This run uses the IHP SG13G2 PDK with a modified .lib file. The gates' delay, capacitance and power values were changed, so the results differ from those of the original IHP SG13G2. The other PDK files (.lef, .gds, wire RC) are unchanged.

`src/rtl/ttl_timer_pkg.sv`:
```
// Shared definitions for the 74x461 timer sequencer: counter mode pin codes and controller states.
package ttl_timer_pkg;

    localparam logic [1:0] MODE_CLEAR = 2'b00;
    localparam logic [1:0] MODE_HOLD  = 2'b01;
    localparam logic [1:0] MODE_LOAD  = 2'b10;
    localparam logic [1:0] MODE_COUNT = 2'b11;

    typedef enum logic [2:0] {
        IDLE  = 3'd0,
        LOAD  = 3'd1,
        RUN   = 3'd2,
        DONE  = 3'd3,
        ABORT = 3'd4
    } ttl_state_e;

endpackage

```
`src/rtl/ttl_tick_prescaler.sv`:
```
// Modulo-PRESCALE strobe generator for the timer sequencer; used only when TTL_TIMER_CTL_PRESCALE_EN is defined.
module ttl_tick_prescaler #(
    parameter int PRESCALE = 4
) (
    input  logic CLK,
    input  logic CLR_n,
    input  logic restart,
    output logic strobe
);

    localparam int CW = (PRESCALE > 1) ? $clog2(PRESCALE) : 1;
    localparam logic [CW-1:0] LAST = CW'(PRESCALE - 1);

    logic [CW-1:0] cnt;

    // restart realigns the strobe so that each count window begins fresh after a (re)load
    always_ff @(posedge CLK or negedge CLR_n) begin
        if (!CLR_n) begin
            cnt <= '0;
        end else if (restart || cnt == LAST) begin
            cnt <= '0;
        end else begin
            cnt <= cnt + 1'b1;
        end
    end

    assign strobe = (cnt == LAST);

endmodule

```
`src/rtl/ttl_counter_timer_ctl.sv`:
```
// Load/count/reload sequencer for one 74x461 presettable counter; optional prescaler under TTL_TIMER_CTL_PRESCALE_EN.
// cmd handshake: a command transfers on a rising CLK edge where cmd_valid && cmd_ready; cmd_ready is high only in IDLE.
module ttl_counter_timer_ctl
    import ttl_timer_pkg::*;
#(
    parameter int WIDTH = 8,
    parameter int REPW  = 8
`ifdef TTL_TIMER_CTL_PRESCALE_EN
    , parameter int PRESCALE = 4
`endif
) (
    input  logic             CLK,
    input  logic             CLR_n,
    input  logic             cmd_valid,
    output logic             cmd_ready,
    input  logic [WIDTH-1:0] cmd_preset,
    input  logic [REPW-1:0]  cmd_reps,
    input  logic             cmd_abort,
    output logic             ctr_m1,
    output logic             ctr_m0,
    output logic             ctr_ci_n,
    output logic [WIDTH-1:0] ctr_d,
    input  logic [WIDTH-1:0] ctr_q,
    input  logic             ctr_co_n,
    output logic             tick,
    output logic             done,
    output logic             busy,
    output logic [REPW-1:0]  reps_left,
    output logic [2:0]       dbg_state
);

    ttl_state_e       state, nxt_state;
    logic [WIDTH-1:0] preset_q, nxt_preset;
    logic [REPW-1:0]  reps_q, nxt_reps;
    logic [1:0]       mode;
    logic             ci_n, tick_c, done_c, restart, strobe;
    logic             unused_sigs;

`ifdef TTL_TIMER_CTL_PRESCALE_EN
    ttl_tick_prescaler #(.PRESCALE(PRESCALE)) u_prescaler (
        .CLK     (CLK),
        .CLR_n   (CLR_n),
        .restart (restart),
        .strobe  (strobe)
    );
`else
    assign strobe = 1'b1;
`endif

    assign unused_sigs = ^{ctr_q, restart};

    always_ff @(posedge CLK or negedge CLR_n) begin
        if (!CLR_n) begin
            state    <= IDLE;
            preset_q <= '0;
            reps_q   <= '0;
        end else begin
            state    <= nxt_state;
            preset_q <= nxt_preset;
            reps_q   <= nxt_reps;
        end
    end

    always_comb begin
        nxt_state  = state;
        nxt_preset = preset_q;
        nxt_reps   = reps_q;
        mode       = MODE_HOLD;
        ci_n       = 1'b1;
        tick_c     = 1'b0;
        done_c     = 1'b0;
        restart    = 1'b0;
        case (state)
            IDLE: begin
                if (cmd_valid) begin
                    nxt_preset = cmd_preset;
                    nxt_reps   = cmd_reps;
                    nxt_state  = LOAD;
                end
            end
            LOAD: begin
                mode      = MODE_LOAD;
                restart   = 1'b1;
                nxt_state = RUN;
            end
            RUN: begin
                mode = MODE_COUNT;
                ci_n = !strobe;
                // terminal count: reload P rather than letting the counter wrap to zero
                if (!ctr_co_n && strobe) begin
                    tick_c = 1'b1;
                    if (reps_q != '0) begin
                        nxt_reps = reps_q - 1'b1;
                    end
                    if (reps_q == REPW'(1)) begin
                        mode      = MODE_HOLD;
                        nxt_state = DONE;
                    end else begin
                        mode    = MODE_LOAD;
                        restart = 1'b1;
                    end
                end
            end
            DONE: begin
                done_c    = 1'b1;
                nxt_state = IDLE;
            end
            ABORT: begin
                mode      = MODE_CLEAR;
                nxt_reps  = '0;
                nxt_state = IDLE;
            end
            default: nxt_state = IDLE;
        endcase
        // abort freezes the counter this cycle; the clear happens in ABORT
        if (cmd_abort && state != IDLE) begin
            nxt_state = ABORT;
            nxt_reps  = reps_q;
            mode      = MODE_HOLD;
            ci_n      = 1'b1;
            tick_c    = 1'b0;
            done_c    = 1'b0;
            restart   = 1'b0;
        end
    end

    // reset forces CLEAR on the mode pins without waiting for a clock
    assign ctr_m1    = CLR_n & mode[1];
    assign ctr_m0    = CLR_n & mode[0];
    assign ctr_ci_n  = !CLR_n | ci_n;
    assign ctr_d     = (CLR_n && mode == MODE_LOAD) ? preset_q : '0;
    assign tick      = CLR_n & tick_c;
    assign done      = CLR_n & done_c;
    assign busy      = CLR_n && (state != IDLE);
    assign cmd_ready = CLR_n && (state == IDLE);
    assign reps_left = reps_q;
    assign dbg_state = state;

endmodule

```
`config.mk`:
```
export PLATFORM = ihp-sg13g2
export DESIGN_NAME = ttl_counter_timer_ctl
export DESIGN_NICKNAME = d
export VERILOG_FILES = /design/src/rtl/ttl_timer_pkg.sv /design/src/rtl/ttl_tick_prescaler.sv /design/src/rtl/ttl_counter_timer_ctl.sv
export SDC_FILE = /design/constraint.sdc
export NUM_CORES = 1
export LEC_CHECK = 0
export ABC_CLOCK_PERIOD_IN_PS = 1200
export BUFFER_PORTS_ARGS = -buffer_cell sg13g2_buf_2
export CELL_PAD_IN_SITES_DETAIL_PLACEMENT = 0
export CELL_PAD_IN_SITES_GLOBAL_PLACEMENT = 2
export CORE_MARGIN = 20
export CORE_UTILIZATION = 29
export CTS_CLUSTER_DIAMETER = 120
export DETAILED_ROUTE_END_ITERATION = 10
export LIB_FILES = /design/modified/sg13g2_stdcell_typ_1p20V_25C.lib
export MAX_ROUTING_LAYER = Metal4
export PLACE_DENSITY_LB_ADDON = 0.1
export SLEW_MARGIN = 20
export SYNTH_ARGS = -nofsm -noshare
export SYNTH_HDL_FRONTEND = slang
export SYNTH_SLANG_ARGS = --single-unit
```
`constraint.sdc`:
```
create_clock -name CLK -period 1.2 [get_ports CLK]
set_input_delay 0.06 -clock CLK [delete_from_list [all_inputs] [get_ports CLK]]
set_output_delay 0.06 -clock CLK [all_outputs]
set_load 0.03 [all_outputs]
```
`ihp-sg13g2_excerpts/config.mk`:
```
# From ihp-sg13g2/config.mk (excerpt)
# A value set with ?= is a default, which the design's own settings replace.
export DONT_USE_CELLS += \
sg13g2_lgcp_1 \
sg13g2_sighold \
sg13g2_slgcp_1 \
sg13g2_dfrbp_2
export IO_PLACER_V ?= Metal2
export IO_PLACER_H ?= Metal3
export MIN_ROUTING_LAYER    ?= Metal2
export MAX_ROUTING_LAYER    ?= Metal5
```
`ihp-sg13g2_excerpts/tech.lef`:
```
# From ihp-sg13g2/lef/sg13g2_tech.lef (excerpt)
LAYER Metal2
  TYPE ROUTING ;
  DIRECTION VERTICAL ;
  PITCH 0.48 ;
  WIDTH 0.20 ;
END Metal2
LAYER Metal3
  TYPE ROUTING ;
  DIRECTION HORIZONTAL ;
  PITCH 0.42 ;
  WIDTH 0.20 ;
END Metal3
LAYER Metal4
  TYPE ROUTING ;
  DIRECTION VERTICAL ;
  PITCH 0.48 ;
  WIDTH 0.20 ;
END Metal4
LAYER Metal5
  TYPE ROUTING ;
  DIRECTION HORIZONTAL ;
  PITCH 0.42 ;
  WIDTH 0.20 ;
END Metal5
# From ihp-sg13g2/lef/sg13g2_stdcell.lef (excerpt)
SITE CoreSite
  CLASS CORE ;
  SIZE 0.48 BY 3.78 ;
END CoreSite
```
`ihp-sg13g2_excerpts/setRC.tcl`:
```
# From ihp-sg13g2/setRC.tcl (excerpt)
# kohm/um and pF/um, for estimates until the routed wires are extracted.
set_layer_rc -layer Metal2 -resistance 2.53519E-03 -capacitance 1.69121E-04
set_layer_rc -layer Metal3 -resistance 1.54329E-03 -capacitance 1.82832E-04
set_layer_rc -layer Metal4 -resistance 6.31424E-04 -capacitance 1.66454E-04
set_layer_rc -layer Metal5 -resistance 6.84051E-04 -capacitance 8.57431E-05
set_wire_rc -signal -resistance 2.07259E-03 -capacitance 1.73072E-04
set_wire_rc -clock -resistance 2.48603E-03 -capacitance 1.44812E-04
```
`ihp-sg13g2_excerpts/modified/cells.lib`:
```
/* Modified .lib (not the original IHP SG13G2 values) */
/* Excerpt of the modified library that the flow read. It holds, for a selection of cell families,
   the type with the most total area after synthesis. It also covers part of the worst setup path
   after synthesis. Delay tables are given for some arcs of that path, cut to the rows and columns
   near its slews and loads. Of an arc's conditions, only those that set its delay on the path are
   kept. The other tables are samples, cut to their first index points. Other cells, attributes and
   tables are omitted. */
/* /design/modified/sg13g2_stdcell_typ_1p20V_25C.lib (modified) */
library (sg13g2_stdcell_typ_1p20V_25C) {
  delay_model : table_lookup;
  capacitive_load_unit (1,pf);
  leakage_power_unit : "1pW";
  time_unit : "1ns";
  voltage_unit : "1V";
  input_threshold_pct_fall : 50;
  input_threshold_pct_rise : 50;
  nom_voltage : 1.2;
  output_threshold_pct_fall : 50;
  output_threshold_pct_rise : 50;
  slew_lower_threshold_pct_fall : 20;
  slew_lower_threshold_pct_rise : 20;
  slew_upper_threshold_pct_fall : 80;
  slew_upper_threshold_pct_rise : 80;
  power_lut_template (POWER_7x7ds1) {
    variable_1 : input_transition_time;
    variable_2 : total_output_net_capacitance;
  }
  lu_table_template (TIMING_DELAY_7x7ds1) {
    variable_1 : input_net_transition;
    variable_2 : total_output_net_capacitance;
  }
  power_lut_template (passive_POWER_7x1ds1) {
    variable_1 : input_transition_time;
  }
  cell (sg13g2_a21o_1) {
    area : 12.7008;
    pin (X) {
      direction : "output";
      function : "((A1*A2)+B1)";
      timing () {
        related_pin : "A2";
        timing_sense : positive_unate;
        timing_type : combinational;
        when : "!B1";
        cell_rise (TIMING_DELAY_7x7ds1) {
          index_1 ("0.0186, 0.0966");
          index_2 ("0.001, 0.0234");
          values ( \
            "0.0804564, 0.147514", \
            "0.112015, 0.179476" \
          );
        }
      }
    }
    pin (A1) {
      direction : "input";
      capacitance : 0.00279911;
      rise_capacitance : 0.00279128;
      fall_capacitance : 0.00280695;
    }
    pin (A2) {
      direction : "input";
      capacitance : 0.00289156;
      rise_capacitance : 0.00293693;
      fall_capacitance : 0.00284618;
    }
    pin (B1) {
      direction : "input";
      capacitance : 0.00271058;
      rise_capacitance : 0.00277684;
      fall_capacitance : 0.00264433;
    }
  }
  cell (sg13g2_a21oi_1) {
    area : 9.072;
    cell_leakage_power : 115.622;
    pin (Y) {
      direction : "output";
      function : "!((A1*A2)+B1)";
    }
    pin (A1) {
      direction : "input";
      capacitance : 0.00310434;
      rise_capacitance : 0.0030755;
      fall_capacitance : 0.00313318;
    }
    pin (A2) {
      direction : "input";
      capacitance : 0.00314097;
      rise_capacitance : 0.00318869;
      fall_capacitance : 0.00309325;
    }
    pin (B1) {
      direction : "input";
      capacitance : 0.00296464;
      rise_capacitance : 0.00303726;
      fall_capacitance : 0.00289202;
    }
  }
  cell (sg13g2_and2_1) {
    area : 9.072;
    cell_leakage_power : 86.6943;
    pin (X) {
      direction : "output";
      function : "(A*B)";
      timing () {
        related_pin : "B";
        timing_sense : positive_unate;
        timing_type : combinational;
        cell_rise (TIMING_DELAY_7x7ds1) {
          index_1 ("0.0186, 0.0966");
          index_2 ("0.001, 0.0234, 0.039");
          values ( \
            "0.0510224, 0.100589, 0.131974", \
            "0.073283, 0.123418, 0.154843" \
          );
        }
      }
      internal_power () {
        related_pin : "B";
        rise_power (POWER_7x7ds1) {
          index_1 ("0.0186, 0.0966");
          index_2 ("0.001, 0.0234");
          values ( \
            "0.00802574, 0.00843911", \
            "0.00777254, 0.00814257" \
          );
        }
      }
    }
    pin (A) {
      direction : "input";
      capacitance : 0.00236458;
      rise_capacitance : 0.00236626;
      fall_capacitance : 0.00236289;
    }
    pin (B) {
      direction : "input";
      capacitance : 0.00235859;
      rise_capacitance : 0.00240823;
      fall_capacitance : 0.00230895;
    }
  }
  cell (sg13g2_buf_8) {
    area : 23.5872;
    cell_leakage_power : 568.006;
    pin (X) {
      direction : "output";
      function : "A";
      timing () {
        related_pin : "A";
        timing_sense : positive_unate;
        timing_type : combinational;
        cell_rise (TIMING_DELAY_7x7ds1) {
          index_1 ("0.0186, 0.0966, 0.174");
          index_2 ("0.001, 0.1872");
          values ( \
            "0.0402267, 0.0926719", \
            "0.0674485, 0.12074", \
            "0.0851587, 0.139864" \
          );
        }
      }
    }
    pin (A) {
      direction : "input";
      capacitance : 0.00693828;
      rise_capacitance : 0.00705417;
      fall_capacitance : 0.0068224;
    }
  }
  cell (sg13g2_dfrbpq_1) {
    area : 48.9888;
    cell_leakage_power : 530.937;
    pin (Q) {
      direction : "output";
      function : "IQ";
      timing () {
        related_pin : "CLK";
        timing_sense : non_unate;
        timing_type : rising_edge;
        cell_rise (TIMING_DELAY_7x7ds1) {
          index_1 ("0.0186, 0.0966");
          index_2 ("0.001, 0.0234, 0.039");
          values ( \
            "0.154749, 0.21934, 0.262223", \
            "0.191944, 0.257105, 0.300103" \
          );
        }
      }
    }
    pin (CLK) {
      direction : "input";
      capacitance : 0.00243732;
      rise_capacitance : 0.00261303;
      fall_capacitance : 0.00223232;
      internal_power () {
        rise_power (passive_POWER_7x1ds1) {
          index_1 ("0.0186, 0.0966, 0.174");
          values ( \
            "0.0153551, 0.0148181, 0.0148548" \
          );
        }
      }
    }
    pin (D) {
      direction : "input";
      capacitance : 0.00124927;
      rise_capacitance : 0.00124039;
      fall_capacitance : 0.00125815;
    }
    pin (RESET_B) {
      direction : "input";
      capacitance : 0.00447626;
      rise_capacitance : 0.004485;
      fall_capacitance : 0.00446897;
    }
    ff (IQ,IQN) {
      clear : "RESET_B'";
      clocked_on : "CLK";
      next_state : "D";
    }
  }
  cell (sg13g2_inv_1) {
    area : 5.4432;
    cell_leakage_power : 51.6626;
    pin (Y) {
      direction : "output";
      function : "!(A)";
      timing () {
        related_pin : "A";
        timing_sense : negative_unate;
        timing_type : combinational;
        cell_rise (TIMING_DELAY_7x7ds1) {
          index_1 ("0.0186, 0.0966, 0.174");
          index_2 ("0.001, 0.0234, 0.039");
          values ( \
            "0.0213873, 0.0882928, 0.133262", \
            "0.0414267, 0.132474, 0.179236", \
            "0.0514377, 0.167471, 0.219686" \
          );
        }
      }
    }
    pin (A) {
      direction : "input";
      capacitance : 0.00217926;
      rise_capacitance : 0.00221859;
      fall_capacitance : 0.00213994;
    }
  }
  cell (sg13g2_mux2_1) {
    area : 18.144;
    cell_leakage_power : 226.632;
    pin (X) {
      direction : "output";
      function : "(!S*A0)+(S*A1)";
      timing () {
        related_pin : "S";
        timing_sense : negative_unate;
        timing_type : combinational;
        when : "(A0 * !A1)";
        cell_fall (TIMING_DELAY_7x7ds1) {
          index_1 ("0.0186, 0.0966");
          index_2 ("0.001, 0.0234");
          values ( \
            "0.0817781, 0.120764", \
            "0.101475, 0.140418" \
          );
        }
      }
      internal_power () {
        related_pin : "S";
        rise_power (POWER_7x7ds1) {
          index_1 ("0.0186, 0.0966");
          index_2 ("0.001, 0.0234");
          values ( \
            "0.0139782, 0.0145643", \
            "0.0138376, 0.014394" \
          );
        }
      }
    }
    pin (A0) {
      direction : "input";
      capacitance : 0.00269713;
      rise_capacitance : 0.00273832;
      fall_capacitance : 0.00265594;
    }
    pin (A1) {
      direction : "input";
      capacitance : 0.00279807;
      rise_capacitance : 0.00283909;
      fall_capacitance : 0.00275705;
    }
    pin (S) {
      direction : "input";
      capacitance : 0.0048988;
      rise_capacitance : 0.00494369;
      fall_capacitance : 0.00485391;
    }
  }
  cell (sg13g2_nand2_1) {
    area : 7.2576;
    cell_leakage_power : 79.6207;
    pin (Y) {
      direction : "output";
      function : "!(A*B)";
      timing () {
        related_pin : "A";
        timing_sense : negative_unate;
        timing_type : combinational;
        cell_rise (TIMING_DELAY_7x7ds1) {
          index_1 ("0.0186, 0.0966");
          index_2 ("0.001, 0.0234, 0.039");
          values ( \
            "0.0124949, 0.0477732, 0.0715528", \
            "0.0240381, 0.0712321, 0.0958601" \
          );
        }
      }
    }
    pin (A) {
      direction : "input";
      capacitance : 0.0024819;
      rise_capacitance : 0.00251777;
      fall_capacitance : 0.00244603;
    }
    pin (B) {
      direction : "input";
      capacitance : 0.00256118;
      rise_capacitance : 0.00266259;
      fall_capacitance : 0.00245977;
    }
  }
  cell (sg13g2_nor2_1) {
    area : 7.2576;
    cell_leakage_power : 53.9003;
    pin (Y) {
      direction : "output";
      function : "!(A+B)";
    }
    pin (A) {
      direction : "input";
      capacitance : 0.00249336;
      rise_capacitance : 0.00246999;
      fall_capacitance : 0.00251673;
    }
    pin (B) {
      direction : "input";
      capacitance : 0.00239363;
      rise_capacitance : 0.00245407;
      fall_capacitance : 0.00233318;
    }
  }
  cell (sg13g2_nor2b_2) {
    area : 12.7008;
    pin (Y) {
      direction : "output";
      function : "!(A+!B_N)";
      timing () {
        related_pin : "B_N";
        timing_sense : positive_unate;
        timing_type : combinational;
        cell_rise (TIMING_DELAY_7x7ds1) {
          index_1 ("0.0186, 0.0966");
          index_2 ("0.001, 0.0468, 0.078");
          values ( \
            "0.04792, 0.130529, 0.185306", \
            "0.0711162, 0.153797, 0.208748" \
          );
        }
      }
    }
    pin (A) {
      direction : "input";
      capacitance : 0.00465075;
      rise_capacitance : 0.00477894;
      fall_capacitance : 0.00452257;
    }
    pin (B_N) {
      direction : "input";
      capacitance : 0.00219799;
      rise_capacitance : 0.00223452;
      fall_capacitance : 0.00216145;
    }
  }
  cell (sg13g2_o21ai_1) {
    area : 9.072;
    cell_leakage_power : 140.57;
    pin (Y) {
      direction : "output";
      function : "!((A1+A2)*B1)";
      timing () {
        related_pin : "A1";
        timing_sense : negative_unate;
        timing_type : combinational;
        cell_rise (TIMING_DELAY_7x7ds1) {
          index_1 ("0.0186, 0.0966");
          index_2 ("0.001, 0.0234, 0.039");
          values ( \
            "0.0407733, 0.136412, 0.2019", \
            "0.0581625, 0.15618, 0.22184" \
          );
        }
      }
    }
    pin (A1) {
      direction : "input";
      capacitance : 0.00367499;
      rise_capacitance : 0.00377596;
      fall_capacitance : 0.00357402;
    }
    pin (A2) {
      direction : "input";
      capacitance : 0.00364125;
      rise_capacitance : 0.00384502;
      fall_capacitance : 0.00343749;
    }
    pin (B1) {
      direction : "input";
      capacitance : 0.0034985;
      rise_capacitance : 0.00359659;
      fall_capacitance : 0.00340041;
    }
  }
  cell (sg13g2_or2_1) {
    area : 9.072;
    cell_leakage_power : 117.193;
    pin (X) {
      direction : "output";
      function : "(A+B)";
      timing () {
        related_pin : "A";
        timing_sense : positive_unate;
        timing_type : combinational;
        cell_rise (TIMING_DELAY_7x7ds1) {
          index_1 ("0.0186, 0.0966");
          index_2 ("0.001, 0.0234");
          values ( \
            "0.057494, 0.124788", \
            "0.095401, 0.163229" \
          );
        }
      }
    }
    pin (A) {
      direction : "input";
      capacitance : 0.00232062;
      rise_capacitance : 0.00231174;
      fall_capacitance : 0.0023295;
    }
    pin (B) {
      direction : "input";
      capacitance : 0.00215929;
      rise_capacitance : 0.00220802;
      fall_capacitance : 0.00211055;
    }
  }
  cell (sg13g2_xnor2_1) {
    area : 14.5152;
    cell_leakage_power : 126.599;
    pin (Y) {
      direction : "output";
      function : "!(A^B)";
      timing () {
        related_pin : "A";
        timing_sense : non_unate;
        timing_type : combinational;
        cell_rise (TIMING_DELAY_7x7ds1) {
          index_1 ("0.0186, 0.0966");
          index_2 ("0.001, 0.0234");
          values ( \
            "0.0484125, 0.165909", \
            "0.0729246, 0.194539" \
          );
        }
      }
    }
    pin (A) {
      direction : "input";
      capacitance : 0.00410391;
      rise_capacitance : 0.00412814;
      fall_capacitance : 0.00407968;
    }
    pin (B) {
      direction : "input";
      capacitance : 0.00371447;
      rise_capacitance : 0.00373002;
      fall_capacitance : 0.00369892;
    }
  }
}
```
The following results are with the modified .lib, not the original.
======== The excerpt's cells in the synthesized netlist ========
instances and area
  cell              count  area (um^2)
  dfrbpq_1          19     930.8
  mux2_1            9      163.3
  and2_1            14     127.0
  o21ai_1           14     127.0
  buf_8             3      70.8
  nor2_1            9      65.3
  a21oi_1           7      63.5
  nand2_1           8      58.1
  inv_1             5      27.2
  a21o_1            2      25.4
  or2_1             2      18.1
  xnor2_1           1      14.5
  nor2b_2           1      12.7
  other types (16)  30     326.4
  total             124    2030.1

======== Worst setup path after synthesis, arc by arc ========
No wires, ideal clock.
start of the path
  path kind ............................... register -> register
  launch clock arrival .................... 0.0000 ns
arcs
  cell      pins      edge in and out  input slew (ns)  output load (pF)  arc delay (ns)  output arrival (ns)
  dfrbpq_1  CLK -> Q  rise -> rise     0.0000           0.0370            0.2478          0.2478
  buf_8     A -> X    rise -> rise     0.1562           0.0226            0.0874          0.3352
  nor2b_2   B_N -> Y  rise -> rise     0.0225           0.0138            0.0722          0.4074
  and2_1    B -> X    rise -> rise     0.0576           0.0070            0.0756          0.4830
  buf_8     A -> X    rise -> rise     0.0312           0.0199            0.0500          0.5330
  and2_1    B -> X    rise -> rise     0.0173           0.0061            0.0619          0.5948
  a21o_1    A2 -> X   rise -> rise     0.0292           0.0070            0.1029          0.6977
  buf_8     A -> X    rise -> rise     0.0443           0.0276            0.0567          0.7544
  mux2_1    S -> X    rise -> fall     0.0204           0.0013            0.0827          0.8371
end of the path
  arrival time ............................ 0.8371 ns
  required time ........................... 1.0841 ns
  path slack .............................. 0.2470 ns

The following results are with the modified .lib, not the original.
==> flow_metrics.tcl <==
set metrics [dict create \
    clkSinkCount 19 \
    antenna_found_initial 0 \
    p_per_area_mw_per_mm2 1190 \
    peakVddDrop_v 0.00354 \
    rows 21 \
    post-cts-setup-buffers 0 \
    die_y_um 124 \
    end_kind "output pin" \
    grt_max_degree 9 \
    critPathBufInv 1 \
    vias_per_cell 5.69 \
    drc 0 \
    grt_pass1_vias 1137 \
    syn-cell-area_mm2 0.00203 \
    syn_area_per_cell_um2 16.4 \
    min_delay_path_depth 3 \
    crit_path_start "reps_left[4]" \
    ys_ff_latch 19 \
    final_cells 177 \
    hpwl_mm 3.88 \
    tapCellCount 0 \
    syn_nets 153 \
    path_class "reg -> out" \
    dp_slack_ps 216 \
    yosysSeqAreaShare 0.458 \
    power_mw 2.95 \
    final_cell_mix "buf_2 (46), dfrbpq_1 (19), o21ai_1 (14), and2_1 (14)" \
    crit_family "simple AND/OR/NAND/NOR gates" \
    netlist_instances 124 \
    utilization 0.376 \
    outcome "finished, final reports clean" \
    reg2reg_depth 6 \
    final_common_cell "buf_2" \
    relSlewSlack 0.930 \
    place_inst 171 \
    grt_use_metal3 0.0751 \
    cts_hold_buf 0 \
    cts_buffer_depth 2 \
    cts_made_buffers 5 \
    cp_num_cells 6 \
    die_width_um 124 \
    design_area_mm2 0.00248 \
    worstHoldStart "cmd_reps[7]" \
    globalRouteOverflowTotal 0 \
    worst_slack_ps 166 \
    vias 1008 \
    drv_fanout 0 \
    cp-start-kind "flop" \
    h-tree-depth 2 \
    layout-drive-gt1-share 0.322 \
    seq_area_um2 931 \
    arrival_ps 970 \
    dr.pass1.iters 4 \
    rsz0062_at_grt "no" \
    setup_viol 0 \
    hold-worst-slack_ps 54.3 \
    wl_per_cell_um 27.7 \
    r2r_start "dbg_state[2]" \
    tns_ps 0 \
    track_usage 0.0628 \
    drtIter0Drc 49 \
    final_hold_viol_count 0 \
    clkSlewWorstSetupHoldPaths_ps 30 \
    dieArea_mm2 0.0153 \
    root_buffer "buf_4" \
    wirelength_mm 4.90 \
    layout_min_cycle_time_ps 1030 \
    portBuffers 46 \
    fmax_ghz 0.967 \
    finalCritPeriodShare 0.861 \
    cts_resized 0 \
    diodes 0 \
    path_cells "nor4_1 > nand4_1 > a21oi_1 > nor3_2 > and2_1 > buf_2" \
    grt_use_metal4 0 \
    multi_input_area_um2 962 \
    cpPeakStageDelay_ps 200 \
    worstPathMaxFanout 8 \
    final_max_slew_viol_count 0 \
    cp.required_ps 1140 \
    grt_first_pass_wirelength_mm 7.55 \
    p_leak_nw 319 \
    grt-busiest-layer "Metal2" \
    place_congestion 0.669 \
    hp-class "in -> reg" \
    tightestPinTransition_ps 177 \
    clkLatencyLatePin_ps 130 \
    maxCapViolCount 0 \
    crit_path_top_delay_cell "dfrbpq_1" \
    grt_use_metal2 0.109 \
    nets 207 \
    synth_cell_types 29 \
    place_area_mm2 0.00240 \
    area_delta_synth_final_pct 22.2 \
    core_mm2 0.00659 \
    fillerInstances 441 \
    tritoncts "done" \
    initial_core_util 0.308 \
    num_io_pins 55 \
    fin_skew_ps 3.93 \
    synth_warnings 1 \
    final_antenna_net_count 0 \
]
## cells in the mapped netlist
library cell	count	area, um^2
a21o_1	2	25.4
a21oi_1	7	63.5
a221oi_1	2	29.0
a22oi_1	5	54.2
and2_1	14	127
and4_2	1	16.3
buf_1	1	7.26
buf_2	2	18.1
buf_4	1	14.5
buf_8	3	70.8
dfrbpq_1	19	931
inv_1	5	27.2
inv_2	1	7.26
mux2_1	9	163
nand2_1	8	58.1
nand2b_1	1	9.07
nand3_1	1	9.07
nand4_1	2	21.8
nor2_1	9	65.3
nor2_2	1	10.9
nor2b_1	6	54.4
nor2b_2	1	12.7
nor3_1	3	27.2
nor4_1	1	10.9
nor4_2	1	21.8
o21ai_1	14	127
or2_1	2	18.1
or4_1	1	14.5
xnor2_1	1	14.5
## per-layer routing
metal / share of wire / wire (um)
Metal2: 0.54 / 2660
Metal3: 0.46 / 2240
Metal4: 0 / 0
Metal5: 0 / 0
## flip-flops by register name, indices dropped and copies added (netlist names)
register	count
preset_q	8
reps_left	8
dbg_state	3
## final timing paths
check | end | slack, ps
min in group asynchronous | dbg_state[2] | 110
max in group asynchronous | preset_q[3] | 770
min | reps_left[7] | 50
max reg2reg | reps_left[4] | 200
min reg2reg | preset_q[1] | 260
max | ctr_d[5] | 170
## worst register-to-register path: cells and delay by family, from the launching register on
family | cells | stage delay (ps)
buf+inv | 1 | 120
compound gates | 3 | 290
flops | 1 | 240
simple gates | 2 | 220
## logic make-up (layout without fill, tap and decap cells)
family          after synthesis  in the layout  share of synthesized area
buf+inv                      13             66                     0.0715
flops                        19             19                      0.458
compound gates               30             30                      0.147
simple gates                 52             52                      0.235
xor+xnor                      1              1                    0.00715
mux                           9              9                     0.0804
## power by group
part	internal [mW]	switching, mW	total [mW]
logic	0.371	0.480	0.851
clock network	0.132	0.134	0.267
registers	1.68	0.146	1.83
total	2.19	0.760	2.95
## layout make-up
type | count | share of cell area
multi-input cells | 92 | 0.388
inverters | 6 | 0.0139
clock buffers | 5 | 0.0293
clock inverters | 1 | 0.00219
flip-flops and latches | 19 | 0.375
repair buffers | 54 | 0.192
Power figures use the tool's default switching activity.
